[config.mk]
export PLATFORM = asap7
export DESIGN_NAME = priority_encoder_rr
export DESIGN_NICKNAME = d
export VERILOG_FILES = /design/src/rtl/priority_encoder_rr.sv
export SDC_FILE = /design/constraint.sdc
export NUM_CORES = 1
export LEC_CHECK = 0
export BUFFER_PORTS_ARGS = -buffer_cell BUFx2_ASAP7_75t_R
export CAP_MARGIN = 20
export CORE_MARGIN = 1.5
export CORE_UTILIZATION = 50
export CORNER = BC
export CTS_CLUSTER_DIAMETER = 30
export CTS_CLUSTER_SIZE = 8
export DETAILED_ROUTE_END_ITERATION = 10
export PLACE_DENSITY = 0.82
export SETUP_SLACK_MARGIN = 2.0
export SLEW_MARGIN = 20
export SYNTH_ARGS = -nofsm -noshare
export SYNTH_HDL_FRONTEND = slang
export SYNTH_SLANG_ARGS = --single-unit
[constraint.sdc]
# times in ps, capacitances in fF
create_clock -name clk -period 833 [get_ports clk]
set_input_delay 124.95 -clock clk [delete_from_list [all_inputs] [get_ports clk]]
set_output_delay 124.95 -clock clk [all_outputs]
set_load 5 [all_outputs]
[src/rtl/priority_encoder_rr.sv]
// Registered priority encoder with runtime-selectable fixed or round-robin arbitration.
// The result (code, one-hot grant, multi-request flag) sits in an output register behind a valid/ready handshake.
module priority_encoder_rr #(
    parameter int N     = 8,
    parameter int IDX_W = 3
) (
    input  logic             clk,
    input  logic             rst,
    input  logic [N-1:0]     req,
    input  logic             mode,
    input  logic             code_ready,
    output logic             code_valid,
    output logic [IDX_W-1:0] code,
    output logic [N-1:0]     grant,
    output logic             multi
);

    logic             r_valid;
    logic [IDX_W-1:0] r_code;
    logic [N-1:0]     r_grant;
    logic             r_multi;
    logic [IDX_W-1:0] r_ptr;

    logic             w_accept;
    logic             w_loadEn;
    logic [IDX_W-1:0] w_nextIdx;
    logic [IDX_W-1:0] w_start;
    logic             w_hit;
    logic [IDX_W-1:0] w_sel;
    logic             w_multi;

    assign w_accept  = r_valid & code_ready;
    assign w_loadEn  = ~r_valid | w_accept;
    // Explicit wrap so non-power-of-two N never produces an out-of-range index.
    assign w_nextIdx = (r_code == IDX_W'(N - 1)) ? '0 : r_code + IDX_W'(1);
    assign w_start   = w_accept ? w_nextIdx : r_ptr;
    assign w_multi   = (req & (req - N'(1))) != '0;

    // Search from w_start (round-robin) or from 0 (fixed); first hit wins.
    always_comb begin
        int idx;
        logic [IDX_W-1:0] cand;
        w_hit = 1'b0;
        w_sel = '0;
        idx   = 0;
        cand  = '0;
        for (int k = 0; k < N; k++) begin
            if (mode) begin
                idx = int'(w_start) + k;
                if (idx >= N) begin
                    idx = idx - N;
                end
            end else begin
                idx = k;
            end
            cand = IDX_W'(idx);
            if (!w_hit && req[cand]) begin
                w_hit = 1'b1;
                w_sel = cand;
            end
        end
    end

    always_ff @(posedge clk or posedge rst) begin
        if (rst) begin
            r_valid <= 1'b0;
            r_code  <= '0;
            r_grant <= '0;
            r_multi <= 1'b0;
            r_ptr   <= '0;
        end else begin
            if (w_accept) begin
                r_ptr <= w_nextIdx;
            end
            if (w_loadEn) begin
                if (w_hit) begin
                    r_valid <= 1'b1;
                    r_code  <= w_sel;
                    r_grant <= N'(1) << w_sel;
                    r_multi <= w_multi;
                end else begin
                    r_valid <= 1'b0;
                    r_code  <= '0;
                    r_grant <= '0;
                    r_multi <= 1'b0;
                end
            end
        end
    end

    assign code_valid = r_valid;
    assign code       = r_code;
    assign grant      = r_grant;
    assign multi      = r_multi;

endmodule

==> results.ini, run 1 <==
[worst_hold_path]
hold-path-cell-count=1
hold_path_end=multi
hp-class=flop to flop
hp-start=multi

[die]
coreArea_um2=53.9
die_h_um=10.5
die-area_um2=109
die_w_um=10.5
io_pins=25
num_rows=27
initial_utilization_pct=51.6

[route]
vias=2391
drt_pass1_iterations=5
route.antenna.remaining_nets=0
drt-total-wl_um=595
dr_wl_m3_um=311
routed_via_density=7.54
drt-m2-wl_um=191
drtIter0Drc=71
drc_errors=0
route.m4.wl_um=67
wire_per_inst_um=1.88

[global_route]
grt.overflow.total=0
grt_max_degree=18
grt_pass1_vias=2084
grt_usage_pct=6.34
grt_pass1_wl_um=930

[power_and_ir_drop]
switching_share_pct=49.0
p_comb_share_pct=73.5
p_int_uw=148
seqPwrFrac_pct=19.8
pwr-share-clk_pct=6.8
powerDensity_mw_per_mm2=9440
switchingPower_uw=142
p_leak_uw=0.0176
peakVddDrop_mv=1.56

[run_status]
status=finished, final reports clean

[sta]
maxSlewViolCount=0
worst_pin_slew_ps=106
finalWorstSetupSlack_ps=432
hold_viol_final=0
period_share_pct=48.1
fin_skew_ps=2.93
fmax_mhz=2500
grt_setup_unrepaired=no
max-slew-margin-rel_pct=67.0
fin_crit_ps=401
setup_violations=0
setup_tns_ps=0

[worst_setup_path]
rrSetupSlack_ps=455
critPathKind=input port to flop
worst_path_max_delay_cell=OR3x1
path_max_fanout=16
critPathLaunchType=input port
worst_r2r_endpoint=grant[2]
crit_arrival_ps=420
critical_path.max_stage_delay_ps=41
cp.required_ps=853
path_cells=BUFx2 -> INVx2 -> OA21x2 -> OR3x1 -> AO221x1 -> NAND3x1 -> AND4x2 -> OA211x2 -> OA211x2 -> OR3x2 -> AO32x1
r2r_cells=10
cp-end-kind=flop
path_common_cell=OA211x2
regToRegStartpoint=code_valid

[yosys]
synth-simple-area-share_pct=35.1
synth_compound_area_share_pct=30.4
synthXorXnorAreaFrac_pct=1.78
syn_inst=232
synth_area_um2=27.8
synthArstFlopShare_pct=100
syn_area_per_cell_um2=0.120
ys_warn_count=1
ys_types=38
synth_comb_area_leader=simple AND/OR/NAND/NOR gates
ys_seq_area_share_pct=21.8
synthFlopType=DFFASRHQNx1
synthAdderAreaFrac_pct=0.943
synth_seq_cells=16

[clock_tree]
cts-root-buf=BUFx2
ctsHoldBuffers=0
clk_path_buf_depth=2
cts_resized=0
cts_tree=built
htreeDepth=1
insertion_delay_ps=33
post_cts.repair.setup_buffers=0
clock-sinks=16
clk_pin_slew_worst_paths_ps=22
numCtsBuffers=3

[layout]
syn2layout_area_growth_pct=10.6
finalNetCount=276
fillers=295
multi_input_area_um2=19.0
layout-drive-gt1-share_pct=33.5
ff_latch_area_um2=6.07
fin_area_um2=30.8
antenna_cells=0

[place]
numPortBuffers=24
place_worst_setup_slack_ps=401
place_area_um2=30.4
hpwl_um=471
place_congestion=0.531

[run]
drv_cap=0

[cells by family after synthesis]
kind of cell	count (synthesis)
other cells	1
xor+xnor	3
compound gates	69
simple gates	100
flops	16
buf+inv	41
fa+ha+maj	2
[power by group through the flow]
stage / logic [uW] / registers [uW] / clock network (uW)
2_1_floorplan: 201 / 49.2 / 0
3_3_place_gp: 209 / 58.0 / 0
3_5_place_dp: 211 / 58.3 / 0
4_1_cts: 212 / 57.3 / 19.8
5_1_grt: 220 / 58.0 / 20.7
6_report: 214 / 57.5 / 19.6
[metrics by stage]
step                power, uW  instances  hold slack, ps  utilization (%)
finish                    291        317            39.9             57.1
global route              299        317            41.8             57.1
CTS                       289        317            40.6             57.1
detailed placement        270        313            40.4             56.3
global placement          267        313            39.2             56.3
floorplan                 251        247            38.0                -
[registers in the layout, summed over array words and instances, names as in the netlist]
| name | cells |
|---|---|
| grant | 8 |
| code | 3 |
| code_valid | 1 |
| multi | 1 |
| r_ptr | 3 |
[metal layers]
layer	vias up	part of all wire, %	GRT usage [%]
M1	901	-	-
M2	1272	32	13.5
M3	190	52	13.9
M4	28	11	1.35
M5	0	4.0	1.59
M6	0	0	0
M7	-	0	0
[worst max-delay path by stage]
stage                     startpoint  cells after the start        to  slack [ps]
after floorplan           code_ready                     12  grant[3]         463
after global placement    code_ready                     11  grant[5]         407
after detailed placement  code_ready                     11  grant[3]         401
after CTS                 code_ready                     11  grant[3]         436
after global routing      code_ready                     11  grant[2]         426
final                     code_ready                     11  grant[3]         432
[synthesized netlist by cell type, types with 4 or more instances]
cell	count	area [um^2]
NAND2x1	21	1.84
BUFx2	4	0.292
OR2x2	4	0.350
OR3x1	14	1.22
OAI21x1	5	0.583
DFFASRHQNx1	16	6.07
OA33x2	4	0.583
OA21x2	13	1.33
OR4x1	4	0.408
AO21x1	11	0.962
AND3x1	13	1.14
AND4x1	4	0.408
AND2x2	18	1.57
INVx1	27	1.18
AOI221x1	4	0.816
NOR2x1	6	0.525
NAND3x1	6	0.962
AO32x1	11	1.28
NOR3x1	4	0.642
BUFx6f	7	1.02
AO221x1	7	1.02
OA211x2	7	0.816
[final cells by class]
type / instances / area share [%]
inverters: 29 / 4.22
well taps: 54 / 5.12
tie cells: 16 / 2.27
flip-flops and latches: 16 / 19.7
multi-input cells: 174 / 61.7
repair buffers: 24 / 5.68
clock buffers: 4 / 1.28
[layout by cell type (no fill, tap or decap), types with 2 or more instances in the layout]
cell and instances:
AO21x1 11, MAJx2 2, AOI221x1 4, OR3x1 14, AND3x1 13, OA22x2 2
OAI21x1 5, OA33x2 4, AO32x1 11, TIEHIx1 16, NAND2x1 21, OR4x1 4
INVx2 2, BUFx2 27, OR5x1 2, AOI21x1 2, AND4x2 2, NAND3x1 6
AO221x1 7, INVx1 27, AND4x1 4, NOR3x1 4, OA211x2 7, NOR2x1 6
OR2x2 4, DFFASRHQNx1 16, AND2x2 18, OA21x2 13
[worst max-delay path: cells and delay by family]
kind            cells  cell delay [ps]
buf+inv             2               52
compound gates      5              125
simple gates        4              114
Power figures use the tool's default switching activity.
==> run 2: changes to the inputs <==
==> constraint.sdc (replaced) <==
# times in ps, capacitances in fF
create_clock -name clk -period 380 [get_ports clk]
set_input_delay 57 -clock clk [delete_from_list [all_inputs] [get_ports clk]]
set_output_delay 57 -clock clk [all_outputs]
set_load 5 [all_outputs]
==> run 2 against run 1 <==
Final area is 0.85% higher. Combinational power is 120% higher. Wire length is 2.7% lower. Sequential cell count stayed put. Clock-buffer cell count stayed put. Clock power is 120% higher. Critical path type is now flop to flop. Critical endpoint is now grant[7].
==> results.ini, run 2 (synthesis results as in run 1) <==
[route]
wire_per_inst_um=1.81
drt_pass1_iterations=2
drc_errors=0
drtIter0Drc=44
vias=2406
drt-total-wl_um=579
route.antenna.remaining_nets=0
routed_via_density=7.52

[sta]
setup_violations=0
worst_pin_slew_ps=98.1
grt_setup_unrepaired=no
max-slew-margin-rel_pct=69.3
period_share_pct=92.5
whs_ps=39.4
fmax_mhz=2850
setup_tns_ps=0
hold_viol_final=0
fin_crit_ps=351
maxSlewViolCount=0
fin_skew_ps=3.00

[clock_tree]
clock-sinks=16
ctsHoldBuffers=0
numCtsBuffers=3
post_cts.repair.setup_buffers=0
cts_tree=built
insertion_delay_ps=33
htreeDepth=1
clk_path_buf_depth=2
cts-root-buf=BUFx2
clk_pin_slew_worst_paths_ps=22
cts_resized=0

[die]
coreArea_um2=53.9
die_w_um=10.5
die_h_um=10.5
initial_utilization_pct=51.6
io_pins=25
die-area_um2=109
num_rows=27

[global_route]
grt_max_degree=18
grt_usage_pct=6.32
grt.overflow.total=0
grt_pass1_vias=2036
grt_pass1_wl_um=933

[layout]
syn2layout_area_growth_pct=11.5
antenna_cells=0
fin_area_um2=31.0
layout-drive-gt1-share_pct=34.2
largest_register_ffs=8
finalNetCount=279
mostFrequentLayoutCells=27 x INVx1, 27 x BUFx2, 21 x NAND2x1, 18 x AND2x2

[worst_hold_path]
hold-path-cell-count=1
hp-start=multi
hp-class=flop to flop
hold_path_end=multi

[power_and_ir_drop]
switching_share_pct=48.8
switchingPower_uw=310
p_int_uw=326
seqPwrFrac_pct=19.7
powerDensity_mw_per_mm2=20500
p_leak_uw=0.0178
pwr-share-clk_pct=6.8
peakVddDrop_mv=3.52
p_comb_share_pct=73.5

[place]
hpwl_um=465
numPortBuffers=24
place_congestion=0.593
place_area_um2=30.6

[worst_setup_path]
crit_arrival_ps=371
path_max_fanout=11
r2r_cells=10
critPathKind=flop to flop
cp.required_ps=399
rrSetupSlack_ps=29
critPathLaunchType=flop
worst_r2r_endpoint=grant[7]
regToRegStartpoint=code[1]
cp-end-kind=flop

[run]
drv_cap=0

[run_status]
status=finished, final reports clean

-- run 2: worst max-delay path by stage --
stage          startpoint  slack, ps  cells after the start        to
5_1_grt           code[1]         22                     10  grant[7]
6_report          code[1]         29                     10  grant[7]
2_1_floorplan     code[1]         76                     12  grant[3]
4_1_cts           code[1]         33                     10  grant[7]
3_5_place_dp   code_ready         31                     11  grant[7]
3_3_place_gp   code_ready         32                     11  grant[7]
-- run 2: critical path, stage by stage, from the launching register on --
cell and delay (ps):
DFFASRHQNx1 71, XOR2x1 26, NOR3x1 17, OR3x1 42, AO221x1 36, NAND3x1 23
AND4x2 35, AO32x1 21, OR3x1 20, OA21x2 22, AO32x1 19
-- run 2: stage by stage --
step / setup WS (ps) / cells / power, uW / util, %
2_1_floorplan: 76.0 / 247 / 549 / -
3_3_place_gp: 31.8 / 316 / 588 / 56.8
6_report: 28.5 / 320 / 636 / 57.6
5_1_grt: 21.8 / 320 / 657 / 57.6
4_1_cts: 33.0 / 320 / 633 / 57.6
3_5_place_dp: 30.6 / 316 / 590 / 56.8
-- run 2: power by group through the flow --
| stage | Clock (uW) | Combinational (uW) | Sequential, uW |
|---|---|---|---|
| after floorplan | 0 | 442 | 108 |
| after global placement | 0 | 461 | 127 |
| after detailed placement | 0 | 463 | 127 |
| after CTS | 43.5 | 464 | 125 |
| after global routing | 45.9 | 484 | 127 |
| final | 43.3 | 467 | 125 |
-- run 2: per-layer routing --
metal / wire, um / track usage [%] / up-vias
M1: - / - / 907
M2: 198 / 14.2 / 1282
M3: 299 / 13.0 / 190
M4: 60 / 1.46 / 27
M5: 21 / 1.77 / 0
M6: 0 / 0 / 0
M7: 0 / 0 / -
-- run 2: area by class of cell --
class	count	area (um^2)
fillers	295	22.9
inverters	29	1.30
well taps	54	1.57
multi-input cells	174	19.0
repair buffers	27	2.01
tie cells	16	0.700
clock buffers	4	0.394
flip-flops and latches	16	6.07
==> run 3: changes to the inputs <==
--- a/config.mk
+++ b/config.mk
@@ -10,6 +10,7 @@
 export CORE_MARGIN = 1.5
 export CORE_UTILIZATION = 50
 export CORNER = BC
+export CTS_BUF_LIST = BUFx8_ASAP7_75t_R
 export CTS_CLUSTER_DIAMETER = 30
 export CTS_CLUSTER_SIZE = 8
 export DETAILED_ROUTE_END_ITERATION = 10
==> run 3 against run 2 <==
Sequential power about the same. Critical endpoint unchanged. Largest cell class unchanged. Non-clock buffer count unchanged. Sequential share of layout area down 0.19 points.
==> results.ini, run 3 (synthesis results as in run 1) <==
[route]
drt-total-wl_um=581
wire_per_inst_um=1.82
drt_pass1_iterations=4
route.antenna.remaining_nets=0
vias=2422
drtIter0Drc=36
dr_wl_m3_um=299
route.m4.wl_um=69
drc_errors=0
routed_via_density=7.57
highest_layer=M5
drt-m2-wl_um=192

[layout]
largest_register_ffs=8
mostFrequentLayoutCells=27 x INVx1, 24 x BUFx2, 21 x NAND2x1, 18 x AND2x2
layout-drive-gt1-share_pct=34.2
ff_latch_area_um2=6.07
antenna_cells=0
syn2layout_area_growth_pct=12.6
final_common_cell=INVx1
multi_input_area_um2=19.0
fin_area_um2=31.3
fillers=291
finalNetCount=279
post-route-util_pct=58.1

[global_route]
grt_pass1_wl_um=934
grt_usage_pct=6.31
grt_max_degree=18
grt_pass1_vias=2032
grt.overflow.total=0

[sta]
fin_skew_ps=1.17
maxSlewViolCount=0
setup_tns_ps=0
hold_viol_final=0
worst_pin_slew_ps=99.0
grt_setup_unrepaired=no
setup_violations=0
fmax_mhz=2860
whs_ps=39.4
max-slew-margin-rel_pct=69.1
period_share_pct=92.0
fin_crit_ps=350

[clock_tree]
clk_pin_slew_worst_paths_ps=10
htreeDepth=1
clk_path_buf_depth=2
ctsHoldBuffers=0
numCtsBuffers=3
clock-sinks=16
cts-root-buf=BUFx8
cts_resized=0
post_cts.repair.setup_buffers=0
insertion_delay_ps=33
cts_tree=built

[power_and_ir_drop]
p_leak_uw=0.0181
seqPwrFrac_pct=19.0
switchingPower_uw=311
pwr-share-clk_pct=10.4
p_total_uw=662
p_int_uw=351
powerDensity_mw_per_mm2=21100
peakVddDrop_mv=3.86
switching_share_pct=46.9
p_comb_share_pct=70.5

[worst_setup_path]
cp.required_ps=399
path_max_fanout=11
crit_arrival_ps=369
critPathKind=flop to flop
critPathLaunchType=flop
cp-end-kind=flop

[worst_hold_path]
hp-class=flop to flop

[die]
initial_utilization_pct=51.6
die-area_um2=109
num_rows=27
die_h_um=10.5
die_w_um=10.5
io_pins=25
coreArea_um2=53.9

[place]
hpwl_um=465
place_congestion=0.593
numPortBuffers=24
place_area_um2=30.6

[run_status]
status=finished, final reports clean

[run]
drv_cap=0

==> run 3: changes by cell type in the layout (fill, tap and decap cells not counted) <==
cell and delta:
BUFx2 -3, BUFx8 +3
==> run 3: worst max-delay path: stages, from the launching register on <==
cell	delay [ps]
DFFASRHQNx1	68
XOR2x1	26
NOR3x1	17
OR3x1	42
AO221x1	36
NAND3x1	23
AND4x2	35
AO32x1	21
OR3x1	20
OA21x2	22
AO32x1	19
==> run 3: final timing paths <==
path	from	end	slack, ps	cells past startpoint
max	code[1]	grant[7]	30	10
min	multi	multi	39	1
max reg2reg	code[1]	grant[7]	30	10
min reg2reg	multi	multi	39	1
max in group asynchronous	rst	multi	319	2
min in group asynchronous	rst	grant[7]	46	2
==> run 3: layout make-up <==
class	count	share of cell area (%)
Tap cell	54	5.02
Inverter	29	4.14
Tie cell	16	2.23
Sequential cell	16	19.3
Multi-Input combinational cell	174	60.6
Timing Repair Buffer	27	6.42
Clock buffer	4	2.23
==> run 3: per-stage QoR <==
stage               cells  setup WS [ps]
floorplan             247           76.0
global placement      316           31.8
detailed placement    316           30.6
CTS                   320           35.5
global route          320           23.4
finish                320           30.3
==> run 3: per-layer routing <==
metal / vias up / global-route usage [%]
M1: 907 / -
M2: 1286 / 14.2
M3: 202 / 13.0
M4: 27 / 1.35
M5: 0 / 1.77
M6: 0 / 0
M7: - / 0
==> run 3: power groups by stage <==
| stage | Clock (uW) | Combinational [uW] | Sequential [uW] |
|---|---|---|---|
| floorplan | 0 | 442 | 108 |
| CTS | 69.4 | 464 | 126 |
| global placement | 0 | 461 | 127 |
| detailed placement | 0 | 463 | 127 |
| global route | 71.8 | 484 | 128 |
| finish | 69.0 | 467 | 126 |
